<file path="src/rtl/fifo_ctrl_sw_ar.sv">
// rtl/fifo_ctrl_sw_ar.sv - FWFT FIFO controller for a sync-write / async-read 2-port memory
module fifo_ctrl_sw_ar #(
  parameter int W        = 8,
  parameter int D        = 128,
  parameter int AF_LEVEL = D - 2,
  localparam int DW      = $clog2(D),
  localparam int CW      = $clog2(D + 1)
) (
  input  logic          clk,
  input  logic          rst,
  input  logic          flush,
  input  logic          in_valid,
  output logic          in_ready,
  input  logic [W-1:0]  in_data,
  output logic          out_valid,
  input  logic          out_ready,
  output logic [W-1:0]  out_data,
  output logic [CW-1:0] count,
  output logic          almost_full,
  output logic          mem_we,
  output logic [DW-1:0] mem_waddr,
  output logic [W-1:0]  mem_wdata,
  output logic [DW-1:0] mem_raddr,
  input  logic [W-1:0]  mem_rdata
);

  localparam logic [CW-1:0] FULL_CNT = CW'(D);
  localparam logic [CW-1:0] AF_CNT   = CW'(AF_LEVEL);
  localparam logic [DW-1:0] LAST_PTR = DW'(D - 1);

  logic [DW-1:0] wptr;
  logic [DW-1:0] rptr;
  logic          full;
  logic          empty;
  logic          push;
  logic          pop;
  logic [DW-1:0] wptr_nxt;
  logic [DW-1:0] rptr_nxt;

  // Status and handshakes derive only from count, so neither ready nor valid
  // looks at the opposite side's handshake input.
  assign full        = (count == FULL_CNT);
  assign empty       = (count == '0);
  assign in_ready    = !full;
  assign out_valid   = !empty;
  assign almost_full = (count >= AF_CNT);
  assign push        = in_valid & in_ready;
  assign pop         = out_valid & out_ready;

  // A write landing in the same cycle as a clear would leave no trace in
  // the pointers, but it is still suppressed so the memory sees no stray write.
  assign mem_we    = push & !rst & !flush;
  assign mem_waddr = wptr;
  assign mem_wdata = in_data;
  assign mem_raddr = rptr;
  assign out_data  = mem_rdata;

  // Explicit wrap compare keeps non-power-of-two depths correct.
  assign wptr_nxt = (wptr == LAST_PTR) ? '0 : wptr + DW'(1);
  assign rptr_nxt = (rptr == LAST_PTR) ? '0 : rptr + DW'(1);

  // Pointer and occupancy state; rst beats flush, and both beat push/pop.
  always_ff @(posedge clk) begin
    if (rst || flush) begin
      wptr  <= '0;
      rptr  <= '0;
      count <= '0;
    end else begin
      if (push) wptr <= wptr_nxt;
      if (pop)  rptr <= rptr_nxt;
      case ({push, pop})
        2'b10:   count <= count + CW'(1);
        2'b01:   count <= count - CW'(1);
        default: count <= count;
      endcase
    end
  end

  // Occupancy can never exceed the depth.
  assert property (@(posedge clk) disable iff (rst) count <= FULL_CNT);

endmodule

</file>
<file path="config.mk">
export PLATFORM = ihp-sg13g2
export DESIGN_NAME = fifo_ctrl_sw_ar
export DESIGN_NICKNAME = d
export VERILOG_FILES = /design/src/rtl/fifo_ctrl_sw_ar.sv
export SDC_FILE = /design/constraint.sdc
export NUM_CORES = 1
export LEC_CHECK = 0
export BUFFER_PORTS_ARGS = -buffer_cell sg13g2_buf_2
export CORE_ASPECT_RATIO = 0.6
export CORE_MARGIN = 35
export CORE_UTILIZATION = 43
export DETAILED_ROUTE_END_ITERATION = 8
export PLACE_DENSITY = 0.7
export SLEW_MARGIN = 20
export SYNTH_ARGS = -nofsm -noshare
export SYNTH_HDL_FRONTEND = slang
export SYNTH_SLANG_ARGS = --single-unit
</file>
<file path="constraint.sdc">
create_clock -name clk -period 1.6 [get_ports clk]
set_input_delay 0.24 -clock clk [delete_from_list [all_inputs] [get_ports clk]]
set_output_delay 0.24 -clock clk [all_outputs]
set_load 0.03 [all_outputs]
</file>
==> out/qor.txt, run 1 <==
setup TNS - 0 ns
Core Region - 5930 µm²
count leader, synth - nor2_1
Post-DRT Antenna Nets - 0
Max FO, Critical Path - 8
crit path time final - 1.43 ns
relative slew slack - 89.8%
r2r setup slk - 0.25 ns
filler cell count - 371
max-fanout violation count - 0
Critical-path top delay cell - nand4_1
Mapped Area - 2840 µm²
1st-pass router iterations - 4
PwrDens - 465 nW/µm²
initial antenna violation count - 0
Synth Flop Type - dfrbpq_1
CTS hold repair buffers - 0
synthesis-to-finish area growth - 9.18%
critical path type - reg2out
final worst setup slack - 0.175 ns
dpl ws - 0.297 ns
vias in the first global route - 1,418
Hold Fails Final Rpt - 0
synthesized flop and latch total - 22
layout net count - 259
setup violators final - 0
Placed Area - 3010 µm²
CTS tree - built
most instantiated cells after synthesis - 26 x nor2_1, 22 x dfrbpq_1, 19 x buf_1
WL/cell - 24.5 µm
first-pass GRT wire length - 8950 µm
Finished Core Util - 52.4%
hold endpoint - count[0]$_SDFFE_PP0P_
Placed Instances - 229
HPWL after detailed placement - 4760 µm
vias - 1,330
leakage power - 184 nW
crit end category - output port
CTS H-tree lvls - 2
Distinct cells, synth - 33
gr usage total - 3.35%
detail-routed via count per cell - 5.59
kind of cell adding the most delay to the critical path - buffers and inverters
CP Cell Sequence - buf_1, nand4_1, o21ai_1, buf_2
MaxCap Viol Count - 0
status - completed
RSZ-0062 raised after global routing - no
worst path bufs/invs - 2
Clock Tree Buf Depth - 2
worst hold slack - 0.336 ns
DRT iter0 DRCs - 69
ANT cells - 0
final WL - 5830 µm
Final Max Slew Viols - 0
slowest stage delay, CP - 0.26 ns
Clock Latency Late Sink - 0.20 ns
Power Total - 1.44 mW
cell taking the most area after synthesis - dfrbpq_1
fmax - 0.702 GHz
crit path launch type - flop
share of layout cells above drive strength 1 - 17.6%
tap cell count - 0
Post-CTS Resized - 0
Syn Inst Count - 192
gr ovfl total - 0
sequential area share after synthesis - 37.9%
fin area - 3110 µm²
Worst Reg-to-Reg Cells - 6
Chip Width - 175 µm
Port Buffers - 30
fin cells - 238
routability cong. - 0.494
Mapped Avg Cell Area - 14.8 µm²
clk sink count - 22
Slew @ Worst Pin - 0.256 ns
Hold Crit Depth - 3
Final Skew - 0.00928 ns
DRC Markers - 0
Multi-input gate area - 1330 µm²
CTS clk-pin slew, worst paths - 0.05 ns
hold wc startpoint - flush
Initial Util - 48.0%
clk root buf - buf_4
CTS Buf Count - 5
row count - 15
share of the synthesized area in the top cell type - 37.9%
die height - 133 µm
largest net degree at the start of global routing - 9
dominant cells by area after synthesis - dfrbpq_1 38%, nor2_1 6.6%, xor2_1 6.1%
RR Endpoint - count[6]$_SDFFE_PP0P_
sequential cell area - 1080 µm²
IO Pins - 63
VDD IR max - 4950 µV
YS warnings - 1
Arrival @ worst endpoint - 1.19 ns
Required @ worst endpoint - 1.36 ns
period utilization - 89.1%
r2r startpoint - count[2]$_SDFFE_PP0P_
die area - 23,300 µm²
Hold Crit Class - in2reg
==> cell usage in the layout (no fill, tap or decap), types with 2 or more instances in the layout <==
cell type and instances:
nor2b_1 2, dfrbpq_1 22, or2_1 2, mux2_1 2
or3_1 3, a22oi_1 6, nor3_1 7, nor4_2 2
a221oi_1 4, buf_4 5, buf_1 16, buf_2 31
xnor2_1 3, nor2_1 26, nand3_1 7, xor2_1 12
nand2_1 12, nand2b_1 3, or4_1 2, and2_1 5
nand4_1 7, a21oi_1 10, o21ai_1 6, tiehi 22
inv_1 12, nor4_1 3
==> worst min-delay path, delay by kind of cell <==
family	cells	cell delay [ns]
AND/OR/NAND/NOR	2	0.22
buffers and inverters	1	0.05
==> cell type report <==
cell class                      instances  area share [%]
Timing Repair Buffer                   47            12.8
Clock inverter                          2           0.350
Sequential cell                        22            34.7
Inverter                               10            1.75
Tie cell                               22            5.14
Clock buffer                            5            2.34
Multi-Input combinational cell        130            42.9
==> state kept, by name, indices dropped and copies added (netlist names) <==
register,flops
count,8
mem_raddr,7
mem_waddr,7
==> power breakdown <==
part           switching [mW]  total, mW  internal [mW]
sequential             0.0262      0.805          0.778
combinational           0.243      0.388          0.145
clock                   0.132      0.251          0.119
total                   0.401       1.44           1.04
==> what timing repair did <==
item | 4_1_cts | 5_1_grt
setup buffers | 0 | 2
endpoints found under the setup margin | 0 | 2
hold endpoints to repair | 0 | 0
==> cell families after synthesis <==
| logic type | synth area share [%] |
|---|---|
| flip-flops | 37.9 |
| buffers and inverters | 15.0 |
| XOR/XNOR | 7.65 |
| multiplexers | 1.28 |
| AND/OR/NAND/NOR | 28.0 |
| AO/OA/AOI/OAI | 9.94 |
| other | 0.255 |
==> layer usage <==
layer	global-route usage (%)	wire (µm)	vias up	part of all wire, %
Metal4	0	85	0	1.5
Metal5	0	0	-	0
Metal1	-	-	728	-
Metal3	6.77	3100	20	53
Metal2	6.58	2640	582	45
==> worst max path at each step <==
stage	to	startpoint	slack (ns)	cells after the start
after floorplan	count[2]$_SDFFE_PP0P_	count[1]$_SDFFE_PP0P_	0.24	7
after global placement	count[2]$_SDFFE_PP0P_	count[1]$_SDFFE_PP0P_	0.30	5
after detailed placement	count[3]$_SDFFE_PP0P_	count[1]$_SDFFE_PP0P_	0.30	5
after CTS	in_ready	count[1]$_SDFFE_PP0P_	0.07	4
after global routing	almost_full	count[2]$_SDFFE_PP0P_	0.07	4
final	almost_full	count[2]$_SDFFE_PP0P_	0.17	4
Power figures use the tool's default switching activity.
==> inputs of run 2 (changes only) <==
- ABC_AREA: default -> 1
- CORE_ASPECT_RATIO: 0.6 -> default
- CTS_BUF_LIST: default -> sg13g2_buf_4 sg13g2_buf_8
- PLACE_DENSITY: 0.7 -> 0.73
- SLEW_MARGIN: 20 -> default
==> out/qor.txt, run 2 <==
status - completed
detail-routed via count per cell - 4.97
layout net count - 257
final WL - 4780 µm
max-fanout violation count - 0
gr ovfl total - 0
Critical-path top delay cell - dfrbpq_2
crit path launch type - flop
Required @ worst endpoint - 1.68 ns
CTS Buf Count - 5
clk root buf - buf_4
IO Pins - 63
CTS tree - built
worst path bufs/invs - 0
crit end category - flop
routability cong. - 0.507
die area - 20,800 µm²
fmax - 0.668 GHz
CTS H-tree lvls - 2
Initial Util - 47.2%
Simple-Gate Fraction of Synth Area - 26.4%
HPWL after detailed placement - 3900 µm
gr usage total - 3.06%
Power Total - 1.36 mW
Slew @ Worst Pin - 0.186 ns
Final Max Slew Viols - 0
share of the synthesized area in the top cell type - 45.4%
commonest non-fill, non-tap cell in the layout - buf_2
kind of cell adding the most delay to the critical path - simple AND/OR/NAND/NOR gates
Worst Reg-to-Reg Cells - 16
dominant cells by area after synthesis - dfrbpq_1 45%, nand2_1 7.3%, inv_1 5.7%
Clock Tree Buf Depth - 2
setup violators final - 0
first-pass GRT wire length - 7150 µm
share of layout cells above drive strength 1 - 24.2%
period utilization - 93.5%
Max FO, Critical Path - 7
most frequent cells in the layout - 31 x buf_2, 24 x nand2_1, 22 x inv_1, 22 x tiehi, 20 x dfrbpq_1
filler cell count - 299
dpl ws - 0.108 ns
cell taking the most area after synthesis - dfrbpq_1
Hold Fails Final Rpt - 0
Compound-Gate Fraction of Synth Area - 10.2%
ANT cells - 0
Metal3 wire len - 2190 µm
DRT Metal2 WL - 2510 µm
largest register by flop count - count
post-synthesis share of cell area spent on xor and xnor gates - 6.12%
WL/cell - 20.3 µm
post-synthesis mux area share - 0%
synthesis-to-finish area growth - 22.4%
count leader, synth - inv_1
max reg flops - 8
Chip Width - 144 µm
CTS hold repair buffers - 0
synthesized flop and latch total - 22
Synth Flop Type - dfrbpq_1
critical path type - reg2reg
Distinct cells, synth - 20
DRT iter0 DRCs - 42
YS warnings - 1
Mapped Avg Cell Area - 13.3 µm²
Syn Inst Count - 178
Port Buffers - 30
row count - 18
MaxCap Viol Count - 0
Clock Latency Late Sink - 0.19 ns
leakage power - 143 nW
wire length on Metal4 - 76 µm
vias in the first global route - 1,159
initial antenna violation count - 0
die height - 144 µm
most used cell, CP - nand2_2
CP Cell Sequence - nor2_2, nand2_2, nor2_2, nand2_2, nand2_2, nand2_2, xnor2_1, nor2_2, nand2_2, nand3_1, nand3_1, nand2_1, nand2_1, nand2_1, nor2b_1, nor2b_1
Post-DRT Antenna Nets - 0
Mapped Area - 2370 µm²
WP depth - 16
Hold Crit Class - in2reg
Arrival @ worst endpoint - 1.57 ns
VDD IR max - 4280 µV
largest family of logic cells by synthesized area - simple AND/OR/NAND/NOR gates
sequential area share after synthesis - 45.4%
CTS clk-pin slew, worst paths - 0.04 ns
most instantiated cells after synthesis - 25 x inv_1, 24 x nand2_1, 22 x dfrbpq_1
1st-pass router iterations - 4
vias - 1,173
Hold Crit Depth - 4
Core Region - 5030 µm²
slowest stage delay, CP - 0.19 ns
RSZ-0062 raised after global routing - yes
DRC Markers - 0
final worst setup slack - 0.103 ns
tap cell count - 0
largest net degree at the start of global routing - 9
crit path time final - 1.50 ns
relative slew slack - 92.6%
PwrDens - 467 nW/µm²
clk sink count - 22
Final Skew - 0.00440 ns
## run 2: cell count changes in the layout (fill, tap and decap cells not counted), sizes merged, moves of 5 or more
cell	previous run	this run
nand2	12	30
inv	12	28
xor2	12	3
and2	6	0
nand4	7	1
o21ai	6	12
a22oi	6	1
nor2	26	21
nor3	7	12
nor4	5	0
## run 2: per-stage QoR
step | hold slack (ns) | util (%) | instances | instance area, µm² | setup TNS (ns)
detailed placement | 0.285 | 54.6 | 222 | 2750 | 0
finish | 0.246 | 57.8 | 236 | 2900 | 0
floorplan | 0.370 | - | 199 | 2530 | 0
CTS | 0.241 | 56.3 | 229 | 2830 | 0
global placement | 0.278 | 54.6 | 222 | 2750 | 0
global route | 0.267 | 57.8 | 236 | 2900 | -0.0225
## run 2: layout make-up
class	instances	area (µm²)	share of cell area, %
Tie cell	22	160	5.50
Timing Repair Buffer	48	405	13.9
Clock inverter	2	10.9	0.375
Inverter	26	152	5.25
Multi-Input combinational cell	111	1020	35.2
Clock buffer	5	72.6	2.50
Sequential cell	22	1080	37.2
## run 2: worst paths after layout
check                           slack [ns]                       from                   endpoint
worst max-delay path                  0.10      count[3]$_SDFFE_PP0P_      count[7]$_SDFFE_PP0P_
worst min-delay path                  0.25                      flush  mem_waddr[6]$_SDFFE_PP0P_
worst max register to register        0.10      count[3]$_SDFFE_PP0P_      count[7]$_SDFFE_PP0P_
worst min register to register        0.29  mem_raddr[6]$_SDFFE_PP0P_  mem_raddr[6]$_SDFFE_PP0P_
## run 2: power by group
part | internal [mW] | switching, mW
Sequential | 0.778 | 0.0122
Combinational | 0.121 | 0.204
Clock | 0.119 | 0.122
## run 2: repair_timing
action	in CTS	in global routing
setup endpoints to repair	0	6
endpoints found under the hold margin	0	0
setup buffers	0	7
gates resized for setup	0	10
## run 2: logic make-up after synthesis
group,Yosys count
other,1
XOR/XNOR,10
AND/OR/NAND/NOR,75
flip-flops,22
AO/OA/AOI/OAI,26
buffers and inverters,44
## run 2: per-layer routing
| metal | GRT usage [%] | vias up | share of wire (%) |
|---|---|---|---|
| Metal4 | 0.0414 | 0 | 1.6 |
| Metal5 | 0 | - | 0 |
| Metal1 | - | 655 | - |
| Metal2 | 7.02 | 496 | 53 |
| Metal3 | 5.35 | 22 | 46 |
## run 2: worst register-to-register path: cells and delay by family (launching register included)
family / cells / stage delay (ns)
XOR/XNOR: 1 / 0.16
flip-flops: 1 / 0.19
AND/OR/NAND/NOR: 15 / 1.02
==> inputs of run 3 (changes only) <==
--- a/config.mk
+++ b/config.mk
@@ -10,5 +10,5 @@
 export CORE_MARGIN = 35
 export CORE_UTILIZATION = 43
-export CTS_BUF_LIST = sg13g2_buf_4 sg13g2_buf_8
+export CTS_BUF_LIST = sg13g2_buf_8
 export DETAILED_ROUTE_END_ITERATION = 8
 export PLACE_DENSITY = 0.73
==> constraint.sdc (replaced) <==
create_clock -name clk -period 1.6 [get_ports clk]
set_input_delay 0.24 -clock clk [delete_from_list [all_inputs] [get_ports clk]]
set_output_delay 0.24 -clock clk [all_outputs]
set_load 0.005 [all_outputs]
==> out/qor.txt, run 3 (synthesis gave the netlist of run 2 again) <==
status - completed
kind of cell adding the most delay to the critical path - simple AND/OR/NAND/NOR gates
fin cells - 237
MaxCap Viol Count - 0
first-pass GRT wire length - 7610 µm
die area - 20,800 µm²
Sequential Power Share - 54.8%
detail-routed via count per cell - 4.75
CP Cell Sequence - nor2_2, nand2_2, nor2_2, nand2_2, nand2_2, nand2_2, xnor2_1, nor2_2, nand2_2, nand3_1, nand3_1, nand2_1, nand2_1, nand2_1, nor2b_1, nor2b_1
sw frac - 22.1%
Power Total - 1.45 mW
leakage power - 139 nW
Slew @ Worst Pin - 0.179 ns
CTS H-tree lvls - 2
r2r startpoint - count[2]$_SDFFE_PP0P_
Core Region - 5030 µm²
DRT iter0 DRCs - 39
CTS Buf Count - 5
crit path launch type - flop
Arrival @ worst endpoint - 1.54 ns
Worst Setup SP - count[2]$_SDFFE_PP0P_
Clock power frac - 25.9%
routability cong. - 0.504
layout net count - 258
most frequent cells in the layout - 30 x buf_2, 23 x nand2_1, 22 x tiehi, 20 x inv_1, 20 x dfrbpq_1
gr ovfl total - 0
slowest stage delay, CP - 0.18 ns
clk root buf - buf_8
CTS hold repair buffers - 0
Hold Crit Class - reg2reg
PwrDens - 489 nW/µm²
initial antenna violation count - 0
DRC Markers - 0
Final Skew - 0.000687 ns
worst hold slack - 0.284 ns
vias - 1,125
WL/cell - 21.0 µm
Required @ worst endpoint - 1.62 ns
combinational fraction of design power - 19.3%
Chip Width - 144 µm
Placed Instances - 223
fmax - 0.661 GHz
IO Pins - 63
VDD IR max - 9790 µV
Final Max Slew Viols - 0
ANT cells - 0
Port Buffers - 30
critical path type - reg2reg
Initial Util - 47.2%
die height - 144 µm
RSZ-0062 raised after global routing - yes
Post-DRT Antenna Nets - 0
Multi-input gate area - 1030 µm²
crit end category - flop
share of layout cells above drive strength 1 - 25.3%
tap cell count - 0
crit path time final - 1.51 ns
Cell Int Power - 1.13 mW
Hold Fails Final Rpt - 0
row count - 18
hold wc startpoint - mem_raddr[6]$_SDFFE_PP0P_
relative slew slack - 92.8%
CTS tree - built
CTS clk-pin slew, worst paths - 0.03 ns
setup violators final - 0
Max FO, Critical Path - 7
synthesis-to-finish area growth - 25.0%
vias in the first global route - 1,173
Clock Latency Late Sink - 0.14 ns
final WL - 4970 µm
DRT Metal2 WL - 2730 µm
largest net degree at the start of global routing - 9
commonest non-fill, non-tap cell in the layout - buf_2
largest register by flop count - count
worst path bufs/invs - 0
Net Sw Power - 0.320 mW
1st-pass router iterations - 2
gr usage total - 3.25%
Critical-path top delay cell - dfrbpq_1
clk sink count - 22
period utilization - 94.5%
wire length on Metal4 - 73 µm
sequential cell area - 1080 µm²
Metal3 wire len - 2160 µm
HPWL after detailed placement - 4000 µm
filler cell count - 305
max-fanout violation count - 0
max reg flops - 8
most used cell, CP - nand2_2
Clock Tree Buf Depth - 2
run 3: changes by cell type in the layout (fill, tap and decap cells not counted), sizes merged:
cell  delta
buf      +1
run 3: final cells by class:
type / count / area share, %
Inverter: 26 / 5.26
Sequential cell: 22 / 36.5
Tie cell: 22 / 5.38
Timing Repair Buffer: 49 / 13.8
Clock buffer: 5 / 3.98
Multi-Input combinational cell: 111 / 34.7
Clock inverter: 2 / 0.367
run 3: path summary, 6_finish.rpt:
path | end | slack, ns | cells past startpoint
setup / recovery | count[7]$_SDFFE_PP0P_ | 0.09 | 16
hold / removal | mem_raddr[6]$_SDFFE_PP0P_ | 0.28 | 1
setup reg to reg | count[7]$_SDFFE_PP0P_ | 0.09 | 16
hold reg to reg | mem_raddr[6]$_SDFFE_PP0P_ | 0.28 | 1
run 3: repair_timing:
| item | CTS | global route |
|---|---|---|
| setup buffers | 0 | 7 |
| endpoints found under the setup margin | 0 | 6 |
| gates resized for setup | 0 | 13 |
run 3: routing by layer:
metal | vias to the layer above | part of all wire (%) | global-route usage, %
Metal5 | - | 0 | 0
Metal4 | 0 | 1.5 | 0.0414
Metal3 | 12 | 43 | 5.25
Metal2 | 456 | 55 | 7.98
Metal1 | 657 | - | -
run 3: through the flow:
stage          setup WS [ns]  area [µm²]  util, %  TNS (ns)
5_1_grt              -0.0489        2970     59.0   -0.0652
4_1_cts               0.0435        2880     57.3         0
6_report              0.0874        2970     59.0         0
3_3_place_gp           0.115        2750     54.8         0
2_1_floorplan          0.194        2530        -         0
3_5_place_dp          0.0673        2750     54.8         0
run 3: power groups by stage:
stage | clock, mW | sequential (mW) | combinational, mW
6_report | 0.375 | 0.795 | 0.281
5_1_grt | 0.402 | 0.797 | 0.314
4_1_cts | 0.383 | 0.793 | 0.266
3_5_place_dp | 0 | 0.799 | 0.264
3_3_place_gp | 0 | 0.799 | 0.262
2_1_floorplan | 0 | 0.805 | 0.177
